`config.mk`:
```
export PLATFORM = ihp-sg13g2
export DESIGN_NAME = multu_sequencer
export DESIGN_NICKNAME = d
export VERILOG_FILES = /design/src/rtl/alu_pkg.sv /design/src/rtl/multu_step.sv /design/src/rtl/multu_sequencer.sv
export SDC_FILE = /design/constraint.sdc
export NUM_CORES = 1
export LEC_CHECK = 0
export ABC_AREA = 1
export BUFFER_PORTS_ARGS = -buffer_cell sg13g2_buf_2
export CORE_MARGIN = 35
export CORE_UTILIZATION = 37
export DETAILED_ROUTE_END_ITERATION = 10
export GPL_TIMING_DRIVEN = 0
export PLACE_DENSITY = 0.55
export SETUP_SLACK_MARGIN = 0.05
export SLEW_MARGIN = 20
export SYNTH_ARGS = -nofsm -noshare
export SYNTH_HDL_FRONTEND = slang
export SYNTH_SLANG_ARGS = --single-unit
```
`constraint.sdc`:
```
create_clock -name clk -period 3.5 [get_ports clk]
set_clock_uncertainty 0.15 [all_clocks]
set_input_delay 0.7 -clock clk [delete_from_list [all_inputs] [get_ports clk]]
set_output_delay 0.7 -clock clk [all_outputs]
set_load 0.02 [all_outputs]
```
`src/rtl/alu_pkg.sv`:
```
// Shared ALU definitions: funct codes, multiply sequencer states and default operand width.
package alu_pkg;

  localparam int unsigned AluWidth = 32;

  localparam logic [5:0] FN_MULTU = 6'b011001;
  localparam logic [5:0] FN_MFHI  = 6'b010000;
  localparam logic [5:0] FN_MFLO  = 6'b010010;

  typedef enum logic [1:0] {
    StIdle,
    StRun,
    StWb
  } multu_state_e;

  // Instructions that depend on the HI/LO unit and must wait for an in-flight multiply.
  function automatic logic is_hilo_op(input logic [5:0] funct);
    return (funct == FN_MULTU) || (funct == FN_MFHI) || (funct == FN_MFLO);
  endfunction

endpackage

```
`src/rtl/multu_step.sv`:
```
// One shift-add iteration: retires BITS_PER_CYCLE multiplier bits into the accumulator.
module multu_step #(
  parameter int unsigned WIDTH          = 32,
  parameter int unsigned BITS_PER_CYCLE = 1
) (
  input  logic [2*WIDTH-1:0] acc_i,
  input  logic [2*WIDTH-1:0] mcand_i,
  input  logic [WIDTH-1:0]   mplier_i,
  output logic [2*WIDTH-1:0] acc_o,
  output logic [2*WIDTH-1:0] mcand_o,
  output logic [WIDTH-1:0]   mplier_o
);

  // mcand_i is already aligned to the current iteration's bit offset.
  always_comb begin
    acc_o = acc_i;
    for (int i = 0; i < BITS_PER_CYCLE; i++) begin
      if (mplier_i[i]) begin
        acc_o = acc_o + (mcand_i << i);
      end
    end
  end

  assign mcand_o  = mcand_i << BITS_PER_CYCLE;
  assign mplier_o = mplier_i >> BITS_PER_CYCLE;

endmodule

```
`src/rtl/multu_sequencer.sv`:
```
// Iterative MULTU controller with HI/LO registers and EX-stage stall generation.
// Optional MULTU_EARLY_TERM_EN: finish as soon as the remaining multiplier is zero.
module multu_sequencer
  import alu_pkg::*;
#(
  parameter int unsigned WIDTH          = AluWidth,
  parameter int unsigned BITS_PER_CYCLE = 1
) (
  input  logic             clk,
  input  logic             reset,
  input  logic             issue_valid,
  input  logic [5:0]       Funct,
  input  logic [WIDTH-1:0] dataA,
  input  logic [WIDTH-1:0] dataB,
  output logic             stall,
  output logic             busy,
  output logic             done,
  output logic [WIDTH-1:0] HiOut,
  output logic [WIDTH-1:0] LoOut,
  output logic [WIDTH-1:0] hilo_rdata
);

  localparam int unsigned NumIter = WIDTH / BITS_PER_CYCLE;
  localparam int unsigned CntW    = (NumIter > 1) ? $clog2(NumIter) : 1;
  localparam logic [CntW-1:0] LastCnt = CntW'(NumIter - 1);

  multu_state_e      state_q;
  logic [CntW-1:0]   count_q;
  logic [2*WIDTH-1:0] acc_q, mcand_q;
  logic [WIDTH-1:0]  mplier_q;

  logic [2*WIDTH-1:0] acc_nxt, mcand_nxt;
  logic [WIDTH-1:0]  mplier_nxt;
  logic              accept, run_last, accept_to_wb;

  multu_step #(
    .WIDTH          (WIDTH),
    .BITS_PER_CYCLE (BITS_PER_CYCLE)
  ) u_step (
    .acc_i    (acc_q),
    .mcand_i  (mcand_q),
    .mplier_i (mplier_q),
    .acc_o    (acc_nxt),
    .mcand_o  (mcand_nxt),
    .mplier_o (mplier_nxt)
  );

  assign accept = issue_valid && (Funct == FN_MULTU) && (state_q == StIdle);
  assign stall  = issue_valid && (state_q != StIdle) && is_hilo_op(Funct);
  assign busy   = (state_q == StRun);

`ifdef MULTU_EARLY_TERM_EN
  // Once no multiplier bits remain, further iterations would add nothing.
  assign run_last     = (count_q == LastCnt) || (mplier_nxt == '0);
  assign accept_to_wb = (dataB == '0);
`else
  assign run_last     = (count_q == LastCnt);
  assign accept_to_wb = 1'b0;
`endif

  always_comb begin
    hilo_rdata = '0;
    if (issue_valid) begin
      if (Funct == FN_MFHI) begin
        hilo_rdata = HiOut;
      end else if (Funct == FN_MFLO) begin
        hilo_rdata = LoOut;
      end
    end
  end

  always_ff @(posedge clk) begin
    if (reset) begin
      state_q  <= StIdle;
      count_q  <= '0;
      acc_q    <= '0;
      mcand_q  <= '0;
      mplier_q <= '0;
      HiOut    <= '0;
      LoOut    <= '0;
      done     <= 1'b0;
    end else begin
      done <= 1'b0;
      unique case (state_q)
        StIdle: begin
          if (accept) begin
            acc_q    <= '0;
            mcand_q  <= {{WIDTH{1'b0}}, dataA};
            mplier_q <= dataB;
            count_q  <= '0;
            state_q  <= accept_to_wb ? StWb : StRun;
          end
        end
        StRun: begin
          acc_q    <= acc_nxt;
          mcand_q  <= mcand_nxt;
          mplier_q <= mplier_nxt;
          count_q  <= count_q + 1'b1;
          if (run_last) begin
            state_q <= StWb;
          end
        end
        StWb: begin
          HiOut   <= acc_q[2*WIDTH-1:WIDTH];
          LoOut   <= acc_q[WIDTH-1:0];
          done    <= 1'b1;
          state_q <= StIdle;
        end
        default: state_q <= StIdle;
      endcase
    end
  end

endmodule

```
Yosys cells after proc, flatten, opt, wreduce, memory -nomap -nowiden

Index checks and enable logic that the tools add are counted.

Output and inout bits: 99
Bits in writable memories: 0
Memories: 0
ROM bits: 0
Bits in latches: 0
Register bits after elaboration: 232
Bits of input ports: 73
Logic and storage cells: 47

$lt $le $gt $ge: 0
Reduce and logical (&&, ||, !) cells: 12
Bitwise gates (word level): 0
Shift operators: 0
Div/mod/pow operators: 0
Multiplexer cells: 16
$add $sub $neg: 2
Eq/ne operators: 9
Multipliers: 0

Operators with widths:

| kind                                                | count |
|---|---|
| one-hot mux 64 bit (2 select lines)                 | 2 |
| 2-to-1 mux 64 bit                                   | 3 |
| 2-to-1 mux 32 bit                                   | 4 |
| adder 64 bit                                        | 1 |
| one-hot mux 32 bit (2 select lines)                 | 1 |
| equality test 6 x 5 -> 1 bit, second input constant | 3 |
| one-hot mux 5 bit (2 select lines)                  | 1 |
| adder 5 x 1 -> 5 bit, second input constant         | 1 |
| equality test 5 bit, second input constant          | 1 |
| 2-to-1 mux 5 bit                                    | 1 |
| logical AND 1 bit                                   | 4 |
| 2-to-1 mux 2 bit                                    | 2 |
| != test 2 x 1 -> 1 bit, second input constant       | 2 |
| one-hot mux 2 bit (2 select lines)                  | 1 |
| AND reduction 2 bit                                 | 2 |
| nonzero test 2 bit                                  | 2 |
| AND reduction 3 bit                                 | 1 |
| equality test 2 x 1 -> 1 bit, second input constant | 1 |
| equality test 2 bit, second input constant          | 1 |
| logical NOT 2 bit                                   | 1 |
| logical OR 1 bit                                    | 2 |
| != test 2 bit, second input constant                | 1 |
| 2-to-1 mux 1 bit                                    | 1 |

Logic depth before layout (Yosys ltp)

Gate-level depths: netlist of run 1.

Word-level depth: 5
Depth in mapped cells: 45
Gate-level depth less buffers: 45

Cells and area by module

A second synthesis of run 1 with hierarchy kept.

Cell total of the unflattened synthesis: 2,283
Area, all modules: 28,749.8 um^2

By module, submodules not included:

| module          | area each (um^2) | sequential area each (um^2) | instances | cells an instance |
|---|---|---|---|---|
| multu_sequencer | 21,200.1         | 11,365.4                    | 1         | 1,388 |
| multu_step      | 7,549.7          | 0.0                         | 1         | 895 |

Least setup slack after synthesis of run 1

OpenSTA, ideal clock, no wires.

Kind: register to register
Start point: register mcand_q[1]
End point: register acc_q[63]
Data required time: 3.231 ns
Setup time: 0.119 ns
Slack: 0.733 ns
Buffers on the path: 0
Cell stages (with the launch flop): 43
Period minus slack after synthesis: 2.767 ns
Arrival: 2.499 ns
Cells stage by stage: dfrbpq_1 -> xor2_1 -> nand2_2 -> nand2_2 -> nand3_1 -> nand2_2 -> nand3_1 -> nand3_1 -> nand3_1 -> nand2b_2 -> nand2_2 -> nand2b_2 -> nand2_2 -> nand2_2 -> nand2_2 -> nand2_2 -> nand2_2 -> nand2_2 -> [7 not listed] -> nand2_2 -> nand3_1 -> nand2_2 -> nand2_2 -> nand2_2 -> nand2_2 -> nand2_2 -> nand2_2 -> nand2_2 -> nand2_2 -> nand2_2 -> nand3_1 -> nand2_2 -> nand2_2 -> nand2_1 -> nand2_1 -> nand3_1 -> nand2_2

Longest elaborated chain between the ends: 3

Ends and longest elaborated chain:

| element                             | RTL line              | source |
|---|---|---|
| start: declaration                  | multu_sequencer.sv:29 | `logic [2*WIDTH-1:0] acc_q, mcand_q;` |
| start signal: assignment            | multu_sequencer.sv:88 | `mcand_q <= {{WIDTH{1'b0}}, dataA};` |
| start signal: assignment            | multu_sequencer.sv:96 | `mcand_q <= mcand_nxt;` |
| adder 64 bit                        | multu_step.sv:19      | `acc_o = acc_o + (mcand_i << i);` |
| 2-to-1 mux 64 bit                   | multu_step.sv:18      | `if (mplier_i[i]) begin` |
| one-hot mux 64 bit (2 select lines) | multu_sequencer.sv:84 | `unique case (state_q)` |
| end signal: assignment              | multu_sequencer.sv:95 | `acc_q <= acc_nxt;` |
| end: declaration                    | multu_sequencer.sv:29 |  |

Every way passes these cells. The select of a mux whose other input is x is not followed.
A chain may end at the register's enable or synchronous reset.

Worst setup path in the final report of run 1

Start point: register mcand_q[1]
End point: register acc_q[31]

The elaborated chain is that of the path after synthesis.

==> impl_metrics.py, run 1 <==
metrics = {
    "outcome": {
        "status": "finished clean",
    },
    "detailed_routing": {
        "drt-initial-drc-count": 651,
        "drc": 0,
        "drt_pass1_iterations": 4,
        "dr_wl_metal3_mm": 32.5,
        "ant_nets": 0,
        "wirelength_mm": 67.0,
        "num_vias": 13004,
        "wl_metal2_mm": 32.6,
        "metal4_length_mm": 1.89,
        "post_drt_wl_per_cell_um": 28.6,
        "via_per_inst": 5.55,
    },
    "worst_setup_path": {
        "cp_slowest_cell": "dfrbpq_2",
        "cpMostUsedCell": "nand2_2",
        "cp_slowest_stage_delay_ns": 0.21,
        "path_class": "reg2reg",
        "cp.arrival_ns": 3.42,
        "end_kind": "flop",
        "critPathMaxFanout": 4,
        "start_kind": "flop",
        "required_ns": 3.52,
    },
    "power_and_ir_drop": {
        "p_int_mw": 5.19,
        "power.density_nw_per_um2": 205,
        "power_leakage_nw": 2200,
        "ir_drop_mv": 3.99,
        "pwr-share-comb_pct": 3.0,
        "swShare_pct": 15.7,
        "seqPwrFrac_pct": 58.9,
        "clkPwrFrac_pct": 38.1,
        "p_sw_mw": 0.965,
    },
    "cells_and_area": {
        "final_area_um2": 30100,
        "fin_nets": 2416,
        "n_antenna_cell": 0,
        "drive_gt1_share_pct": 12.8,
        "layout_common_cells": "a21oi_1, buf_1, tiehi, dfrbpq_1, o21ai_1",
        "final_common_cell": "a21oi_1",
        "area_growth_pct": 25.3,
    },
    "grt": {
        "grt_max_degree": 9,
        "gr-usage-all-layers_pct": 7.96,
        "gr-total-overflow": 0,
        "grt_pass1_wl_mm": 96.9,
        "grt_pass1_vias": 13278,
        "grt_antenna_before_repair": 0,
    },
    "timing": {
        "drv_fanout": 0,
        "whs_ns": 0.157,
        "slew_headroom_pct": 84.1,
        "min_period_over_period_pct": 97.4,
        "hold_viol_final": 0,
        "rsz0062_at_grt": "yes",
        "finalMaxSlewViolations": 0,
        "worstMarginPinSlew_ns": 0.399,
        "fmax_mhz": 293,
        "setup-violations-final": 0,
        "period_needed_ns": 3.41,
    },
    "floorplan": {
        "start_util_pct": 37.8,
        "tap_cells": 0,
        "core_area_um2": 63500,
        "die_h_um": 325,
        "ioPinCount": 172,
        "rows": 66,
        "die_w_um": 325,
        "die_area_um2": 105000,
    },
    "run": {
        "maxCapViolations": 0,
    },
    "yosys": {
        "synth_area_leaders": "dfrbpq_1, a21oi_1, o21ai_1, nor2_1, inv_1",
        "yosys_register_bits": 232,
        "avgSynthCellArea_um2": 13.8,
        "synth_top_area_cell": "dfrbpq_1",
        "synth_warnings": 1,
        "yosysTopAreaCellShare_pct": 47.3,
        "synth_simple_gate_area_share_pct": 21.1,
        "synth.distinct_cells": 25,
        "synth_comb_area_leader": "compound AO/OA/AOI/OAI gates",
        "syn_area_um2": 24000,
        "ys_seq_area_share_pct": 47.3,
        "synth_compound_area_share_pct": 23.1,
        "yosys.area_share.xor_xnor_pct": 1.21,
        "synth_cells": 1744,
        "synth_mux_area_share_pct": 0,
    },
    "clocking": {
        "cts_tree": "done",
        "numClockSinks": 232,
        "hold_buffers": 0,
        "numCtsBuffers": 38,
        "ctsHtreeMaxLevel": 3,
        "insertion_delay_ns": 0.30,
        "clkSlewWorstSetupHoldPaths_ns": 0.03,
        "cts_root_buf": "buf_8",
        "cts_buffer_depth": 3,
    },
    "placed_design": {
        "io_buffers": 170,
        "gp_congestion": 0.557,
        "hpwl_mm": 54.8,
        "place_area_um2": 27900,
    },
    "min_path": {
        "hp-class": "reg2reg",
    },
}
cell type report:
| cell class | instances | area, um2 |
|---|---|---|
| plain buffers | 90 | 670 |
| flip-flops and latches | 232 | 11400 |
| tie cells | 232 | 1680 |
| repair buffers | 328 | 2690 |
| fillers | 3905 | 33400 |
| multi-input cells | 1224 | 10900 |
| inverters | 197 | 1070 |
| clock buffers | 41 | 1660 |
critical path, delay by kind of cell (launching register included):
kind / cells / cell delay, ns
DFF: 1 / 0.21
xor gates and xnor gates: 2 / 0.28
and+or+nand+nor: 22 / 1.44
buffers and inverters: 14 / 1.05
AOI/OAI and AO/OA: 2 / 0.15
worst paths after layout:
path | slack (ns) | start | end | cells after the start
worst max-delay path | 0.09 | mcand_q[1] | acc_q[31] | 40
worst min-delay path | 0.16 | count_q[1] | count_q[1] | 2
worst max register to register | 0.09 | mcand_q[1] | acc_q[31] | 40
worst min register to register | 0.16 | count_q[1] | count_q[1] | 2
stage by stage:
stage	TNS (ns)	total power, mW	setup WS, ns	cells	util (%)
6_report	0	6.16	0.0922	2344	47.4
5_1_grt	-0.665	6.31	-0.214	2344	47.4
4_1_cts	0	6.18	0.0912	2275	46.6
3_5_place_dp	0	3.84	0.115	2234	43.9
3_3_place_gp	0	3.82	0.169	2145	42.9
2_1_floorplan	0	3.75	0.733	1975	-
timing repair:
item	in CTS	in global routing
endpoints found under the setup margin	0	15
setup buffers	0	70
resized for setup	0	14
cell families (layout without fill, tap and decap cells):
group,count (synthesis),count (layout)
XOR/XNOR,20,20
AND/OR/NAND/NOR,611,611
buffers and inverters,287,656
other,1,232
AO/OA/AOI/OAI,593,593
flip-flops,232,232
registers in the layout (all words and copies together) (netlist names):
name,count
HiOut,32
LoOut,32
acc_q,64
count_q,5
done,1
mcand_q,64
mplier_q,32
state_q,2
per-layer routing:
metal	share of wire (%)	global-route usage (%)	vias to the layer above
Metal1	-	-	6946
Metal2	49	17.5	5825
Metal3	49	14.4	231
Metal4	2.8	0.245	2
Metal5	0.025	0	-
cells in the mapped netlist:
library cell	instances
nor3_1	12
buf_8	1
nand2_1	144
a221oi_1	3
a22oi_1	67
inv_1	197
nand3_1	49
nor2_1	224
nand2b_2	5
a21o_1	10
nand2b_1	10
buf_1	89
and2_1	14
nor4_1	3
xor2_1	4
nand2_2	68
nor2b_1	73
dfrbpq_1	232
a21oi_1	287
and3_1	1
o21ai_1	226
xnor2_1	16
nand3b_1	5
nand4_1	3
tiehi	1
power by group through the flow:
stage	sequential (mW)	combinational, mW	clock [mW]
floorplan	3.65	0.101	0
global placement	3.66	0.168	0
detailed placement	3.66	0.182	0
CTS	3.63	0.183	2.37
global route	3.63	0.211	2.47
finish	3.63	0.185	2.35
(Power assumes the default switching activity.)
==> run 2, diff against run 1 <==
--- a/config.mk
+++ b/config.mk
@@ -5,14 +5,14 @@
 export SDC_FILE = /design/constraint.sdc
 export NUM_CORES = 1
 export LEC_CHECK = 0
-export ABC_AREA = 1
 export BUFFER_PORTS_ARGS = -buffer_cell sg13g2_buf_2
 export CORE_MARGIN = 35
 export CORE_UTILIZATION = 37
 export DETAILED_ROUTE_END_ITERATION = 10
 export GPL_TIMING_DRIVEN = 0
-export PLACE_DENSITY = 0.55
+export PLACE_DENSITY = 0.54
 export SETUP_SLACK_MARGIN = 0.05
+export SKIP_CTS_REPAIR_TIMING = 1
 export SLEW_MARGIN = 20
 export SYNTH_ARGS = -nofsm -noshare
 export SYNTH_HDL_FRONTEND = slang
==> run 2 against run 1 <==
Against the previous run: combinational power down 4%; sequential share of layout area decreased by 4.2 points; global-route usage rose by 0.48 points; highest routed layer unchanged.
==> impl_metrics.py, run 2 <==
metrics = {
    "outcome": {
        "status": "finished clean",
    },
    "clocking": {
        "cts_root_buf": "buf_8",
        "insertion_delay_ns": 0.31,
        "numCtsBuffers": 38,
        "cts_buffer_depth": 3,
        "clkSlewWorstSetupHoldPaths_ns": 0.03,
        "ctsHtreeMaxLevel": 3,
        "numClockSinks": 232,
        "cts_tree": "done",
    },
    "min_path": {
        "min_to": "mplier_q[8]",
        "hold_depth": 2,
        "hold_start": "mplier_q[9]",
        "hp-class": "reg2reg",
    },
    "detailed_routing": {
        "drt_pass1_iterations": 4,
        "wirelength_mm": 78.5,
        "metal4_length_mm": 2.54,
        "post_drt_wl_per_cell_um": 30.5,
        "ant_nets": 0,
        "dr_wl_metal3_mm": 36.7,
        "top_layer_used": "Metal5",
        "drc": 0,
        "wl_metal2_mm": 39.1,
        "via_per_inst": 5.86,
        "drt-initial-drc-count": 963,
        "num_vias": 15068,
    },
    "cells_and_area": {
        "drive_gt1_share_pct": 12.0,
        "layout_common_cells": "buf_1, nand2_1, dfrbpq_1, tiehi, buf_2",
        "n_antenna_cell": 0,
        "reg.largest.list": "acc_q: 64 flops, mcand_q: 64 flops",
        "final_common_cell": "buf_1",
        "fin_nets": 2645,
        "area_growth_pct": 20.6,
        "n_fill_cell": 4669,
    },
    "yosys": {
        "ys.flop_type": "dfrbpq_1",
        "yosys_register_bits": 232,
        "synth_cells": 2008,
        "avgSynthCellArea_um2": 13.9,
        "yosys-top-cells-count": "nand2_1, dfrbpq_1, nor2_1, buf_1, a21oi_1",
        "synth.distinct_cells": 39,
        "yosysTopAreaCellShare_pct": 40.6,
        "ys_seq_area_share_pct": 40.6,
        "synth_area_leaders": "dfrbpq_1, nand2_1, a21oi_1, nor2_1, o21ai_1",
        "synth_top_area_cell": "dfrbpq_1",
        "yosysMostFrequentCell": "nand2_1",
        "synth_warnings": 1,
        "syn_area_um2": 28000,
    },
    "worst_setup_path": {
        "required_ns": 3.55,
        "r2r-start": "mcand_q[11]",
        "cp.arrival_ns": 3.29,
        "r2r_setup_slack_ns": 0.26,
        "critPathMaxFanout": 8,
        "r2r-end": "acc_q[58]",
        "end_kind": "flop",
        "start_kind": "flop",
        "path_class": "reg2reg",
        "rr_worst_depth": 20,
    },
    "grt": {
        "grt_antenna_before_repair": 0,
        "gr-total-overflow": 0,
        "grt_pass1_wl_mm": 113,
        "grt_max_degree": 9,
        "grt_pass1_vias": 15020,
        "gr-usage-all-layers_pct": 8.45,
    },
    "floorplan": {
        "core_area_um2": 74900,
        "ioPinCount": 172,
        "die_w_um": 345,
        "tap_cells": 0,
        "die_h_um": 345,
        "start_util_pct": 37.4,
        "die_area_um2": 119000,
        "rows": 72,
    },
    "placed_design": {
        "hpwl_mm": 65.0,
        "io_buffers": 170,
        "gp_congestion": 0.562,
        "post-place-ws_ns": 0.177,
    },
    "timing": {
        "setup-violations-final": 0,
        "hold_viol_final": 0,
        "worstMarginPinSlew_ns": 0.414,
        "min_period_over_period_pct": 92.6,
        "slew_headroom_pct": 83.5,
        "period_needed_ns": 3.24,
        "finalSetupTns_ns": 0,
        "rsz0062_at_grt": "no",
        "fmax_mhz": 308,
        "finalMaxSlewViolations": 0,
        "drv_fanout": 0,
        "setup_ws_ns": 0.258,
    },
    "power_and_ir_drop": {
        "power_leakage_nw": 2710,
        "ir_drop_mv": 7.06,
        "total_power_mw": 6.12,
        "power.density_nw_per_um2": 181,
    },
    "run": {
        "maxCapViolations": 0,
    },
}
==> run 2: changes by cell type after synthesis, sizes merged, moves of 28 or more <==
cell	change
a21o	+45
buf	+161
nor2b	+32
o21ai	-67
nand2	+51
nand3	-33
xnor2	+28
xor2	+41
a21oi	-115
nor3	+76
or2	+28
a221oi	+74
inv	-108
==> run 2: worst max-delay path, stage by stage (launching register included) <==
cell and delay (ns):
dfrbpq_1 0.16, buf_2 0.09, buf_2 0.14, a21o_1 0.13, a221oi_1 0.16, o21ai_1 0.11, a21o_1 0.14, o21ai_1 0.24
nand4_1 0.29, and4_1 0.17, buf_8 0.09, o21ai_1 0.17, a21oi_2 0.11, o21ai_1 0.16, a21oi_2 0.14, a21o_1 0.14
o21ai_1 0.06, a21o_1 0.15, xnor2_1 0.11, o21ai_1 0.08, a21o_1 0.13
==> run 2: layout make-up <==
cell class | count | area, um2 | area share, %
multi-input combinational | 1435 | 13700 | 40.6
sequential | 232 | 11400 | 33.6
timing repair buffer | 293 | 2440 | 7.22
buffer | 251 | 2440 | 7.21
tie | 232 | 1680 | 4.98
clock buffer | 41 | 1660 | 4.92
inverter | 89 | 490 | 1.45
==> run 2: kinds of logic (layout without fill, tap and decap cells) <==
| logic type | after synthesis | count (layout) | synth area share (%) |
|---|---|---|---|
| AND/OR/NAND/NOR | 820 | 820 | 24.5 |
| AO/OA/AOI/OAI | 522 | 522 | 19.6 |
| buffers and inverters | 340 | 674 | 10.4 |
| flip-flops | 232 | 232 | 40.6 |
| XOR/XNOR | 89 | 89 | 4.61 |
| multiplexers | 4 | 4 | 0.259 |
| other | 1 | 232 | 0.0259 |
==> run 2: layer usage <==
metal | up-vias | track usage, %
Metal1 | 7845 | -
Metal5 | - | 0
Metal2 | 6858 | 19.8
Metal3 | 357 | 14.4
Metal4 | 8 | 0.0780
==> run 2: worst max-delay path by stage <==
stage                 from   endpoint  slack [ns]  cells after the start
2_1_floorplan  mcand_q[29]  acc_q[58]        0.97                     20
3_3_place_gp      acc_q[0]  acc_q[58]        0.29                     20
3_5_place_dp      acc_q[8]  acc_q[58]        0.18                     20
4_1_cts        mcand_q[11]  acc_q[58]        0.16                     20
5_1_grt           acc_q[8]  acc_q[58]        0.05                     20
6_report       mcand_q[11]  acc_q[58]        0.26                     20
==> run 2: power by group <==
part           total [mW]  switching [mW]  internal, mW
registers            3.61         0.00195          3.60
clock network        2.34           0.822          1.51
logic               0.178           0.121        0.0570
total                6.12           0.945          5.17
==> run 2: metrics by stage <==
stage / cells / area [um2] / hold slack [ns] / utilization (%)
global placement: 2409 / 31200 / 0.144 / 41.7
finish: 2573 / 33800 / 0.154 / 45.1
floorplan: 2239 / 29700 / 0.125 / -
global route: 2573 / 33800 / 0.167 / 45.1
CTS: 2571 / 33800 / 0.156 / 45.1
detailed placement: 2530 / 32100 / 0.149 / 42.9
==> run 3, diff against run 2 <==
--- a/config.mk
+++ b/config.mk
@@ -6,11 +6,13 @@
 export NUM_CORES = 1
 export LEC_CHECK = 0
 export BUFFER_PORTS_ARGS = -buffer_cell sg13g2_buf_2
+export CELL_PAD_IN_SITES_DETAIL_PLACEMENT = 0
+export CELL_PAD_IN_SITES_GLOBAL_PLACEMENT = 1
 export CORE_MARGIN = 35
 export CORE_UTILIZATION = 37
 export DETAILED_ROUTE_END_ITERATION = 10
 export GPL_TIMING_DRIVEN = 0
-export PLACE_DENSITY = 0.54
+export PLACE_DENSITY = 0.66
 export SETUP_SLACK_MARGIN = 0.05
 export SKIP_CTS_REPAIR_TIMING = 1
 export SLEW_MARGIN = 20
==> run 3 against run 2 <==
Against the previous run: die area unchanged; wire length about the same; cell count hardly changed; non-clock buffer count is 1 lower; via count is 1.5% lower; global-route usage is essentially flat; core utilization barely moved; maximum frequency rose by 1.5%; sequential power barely moved; critical endpoint is now acc_q[62]; largest cell class unchanged; largest power group unchanged.
==> impl_metrics.py, run 3 (synthesized netlist as in run 2, its figures left out) <==
metrics = {
    "placed_design": {
        "dp.cells": 2530,
        "post-place-ws_ns": 0.270,
        "gp_congestion": 0.524,
        "hpwl_mm": 64.3,
        "io_buffers": 170,
    },
    "floorplan": {
        "tap_cells": 0,
        "die_h_um": 345,
        "die_w_um": 345,
        "rows": 72,
        "core_area_um2": 74900,
        "start_util_pct": 37.4,
        "ioPinCount": 172,
        "die_area_um2": 119000,
    },
    "clocking": {
        "insertion_delay_ns": 0.32,
        "cts_tree": "done",
        "ctsHtreeMaxLevel": 3,
        "cts_buffer_depth": 3,
        "cts_root_buf": "buf_8",
        "numClockSinks": 232,
        "clkSlewWorstSetupHoldPaths_ns": 0.03,
        "numCtsBuffers": 38,
    },
    "timing": {
        "setup-violations-final": 0,
        "setup_ws_ns": 0.305,
        "finalMaxSlewViolations": 0,
        "slew_headroom_pct": 84.4,
        "drv_fanout": 0,
        "finalSetupTns_ns": 0,
        "hold_viol_final": 0,
        "min_period_over_period_pct": 91.3,
        "period_needed_ns": 3.20,
        "rsz0062_at_grt": "no",
        "fmax_mhz": 313,
        "worstMarginPinSlew_ns": 0.391,
    },
    "worst_setup_path": {
        "cp.arrival_ns": 3.22,
        "critPathCapture": "acc_q[62]",
        "crit_chain": "buf_4 -> buf_1 -> or2_1 -> a221oi_1 -> o21ai_1 -> a21o_1 -> o21ai_1 -> nand4_1 -> and4_1 -> buf_8 -> o21ai_1 -> a21oi_2 -> o21ai_1 -> a21oi_2 -> a22oi_1 -> a221oi_1 -> nor2_2 -> xor2_1 -> a21oi_1 -> o21ai_1",
        "cpMostUsedCell": "o21ai_1",
        "end_kind": "flop",
        "cp_slowest_cell": "nand4_1",
        "critPathMaxFanout": 8,
        "r2r-end": "acc_q[62]",
        "required_ns": 3.53,
        "r2r-start": "acc_q[8]",
        "start_kind": "flop",
        "r2r_setup_slack_ns": 0.30,
        "setup.worst_path.start": "acc_q[8]",
        "cp_slowest_stage_delay_ns": 0.23,
        "path_class": "reg2reg",
        "rr_worst_depth": 20,
    },
    "cells_and_area": {
        "fin_nets": 2644,
        "layout_common_cells": "buf_1, nand2_1, dfrbpq_1, tiehi, buf_2",
        "fin_util_pct": 45.1,
        "n_fill_cell": 4711,
        "drive_gt1_share_pct": 12.0,
        "final_common_cell": "buf_1",
        "layout.cells.non_filler": 2572,
        "reg.largest.list": "acc_q: 64 flops, mcand_q: 64 flops",
        "area_growth_pct": 20.6,
        "n_antenna_cell": 0,
    },
    "min_path": {
        "hp-class": "reg2reg",
        "hold_start": "HiOut[14]",
    },
    "detailed_routing": {
        "wirelength_mm": 78.5,
        "drc": 0,
        "drt_pass1_iterations": 6,
        "post_drt_wl_per_cell_um": 30.5,
        "via_per_inst": 5.77,
        "drt-initial-drc-count": 879,
        "ant_nets": 0,
        "num_vias": 14837,
    },
    "outcome": {
        "status": "finished clean",
    },
    "grt": {
        "grt_pass1_wl_mm": 113,
        "gr-usage-all-layers_pct": 8.48,
        "gr-total-overflow": 0,
        "grt_max_degree": 9,
        "grt_antenna_before_repair": 0,
        "grt_pass1_vias": 14828,
    },
    "power_and_ir_drop": {
        "power_leakage_nw": 2700,
        "total_power_mw": 6.16,
        "ir_drop_mv": 5.66,
        "power.density_nw_per_um2": 182,
    },
    "run": {
        "maxCapViolations": 0,
    },
}
## run 3: cell count changes in the layout (fill, tap and decap cells not counted), sizes merged
cell	change
buf	-1
## run 3: worst min-delay path by stage
stage               cells after the start  slack, ns      endpoint
floorplan                               2       0.12    state_q[1]
global placement                        2       0.14  mplier_q[22]
detailed placement                      2       0.15     HiOut[22]
CTS                                     2       0.16     HiOut[22]
global route                            2       0.17  mplier_q[19]
finish                                  2       0.15     HiOut[14]
## run 3: through the flow
| step | area [um2] | hold WS (ns) |
|---|---|---|
| finish | 33800 | 0.154 |
| CTS | 33800 | 0.158 |
| global route | 33800 | 0.170 |
| detailed placement | 32100 | 0.149 |
| floorplan | 29700 | 0.125 |
| global placement | 31200 | 0.144 |
## run 3: metal layers
layer	wire (um)	global-route usage (%)	vias up	part of all wire, %
Metal4	2480	0.287	2	3.2
Metal5	21	0	-	0.027
Metal2	42000	21.1	6715	54
Metal1	-	-	7835	-
Metal3	34000	13.3	285	43
## run 3: layout make-up
type	instances	area, um2	area share [%]
buffer	251	2440	7.21
clock buffer	41	1660	4.93
tie	232	1680	4.98
sequential	232	11400	33.6
inverter	89	490	1.45
multi-input combinational	1435	13700	40.6
timing repair buffer	292	2430	7.19
## run 3: critical path, delay by kind of cell (launching register included)
kind | cells | cell delay, ns
AND/OR/NAND/NOR | 4 | 0.64
AO/OA/AOI/OAI | 12 | 1.63
XOR/XNOR | 1 | 0.15
flip-flops | 1 | 0.17
buffers and inverters | 3 | 0.30
## run 3: power by group
| group | total, mW | internal, mW | switching, mW |
|---|---|---|---|
| logic | 0.178 | 0.0571 | 0.120 |
| clock network | 2.38 | 1.51 | 0.861 |
| registers | 3.60 | 3.60 | 0.00199 |
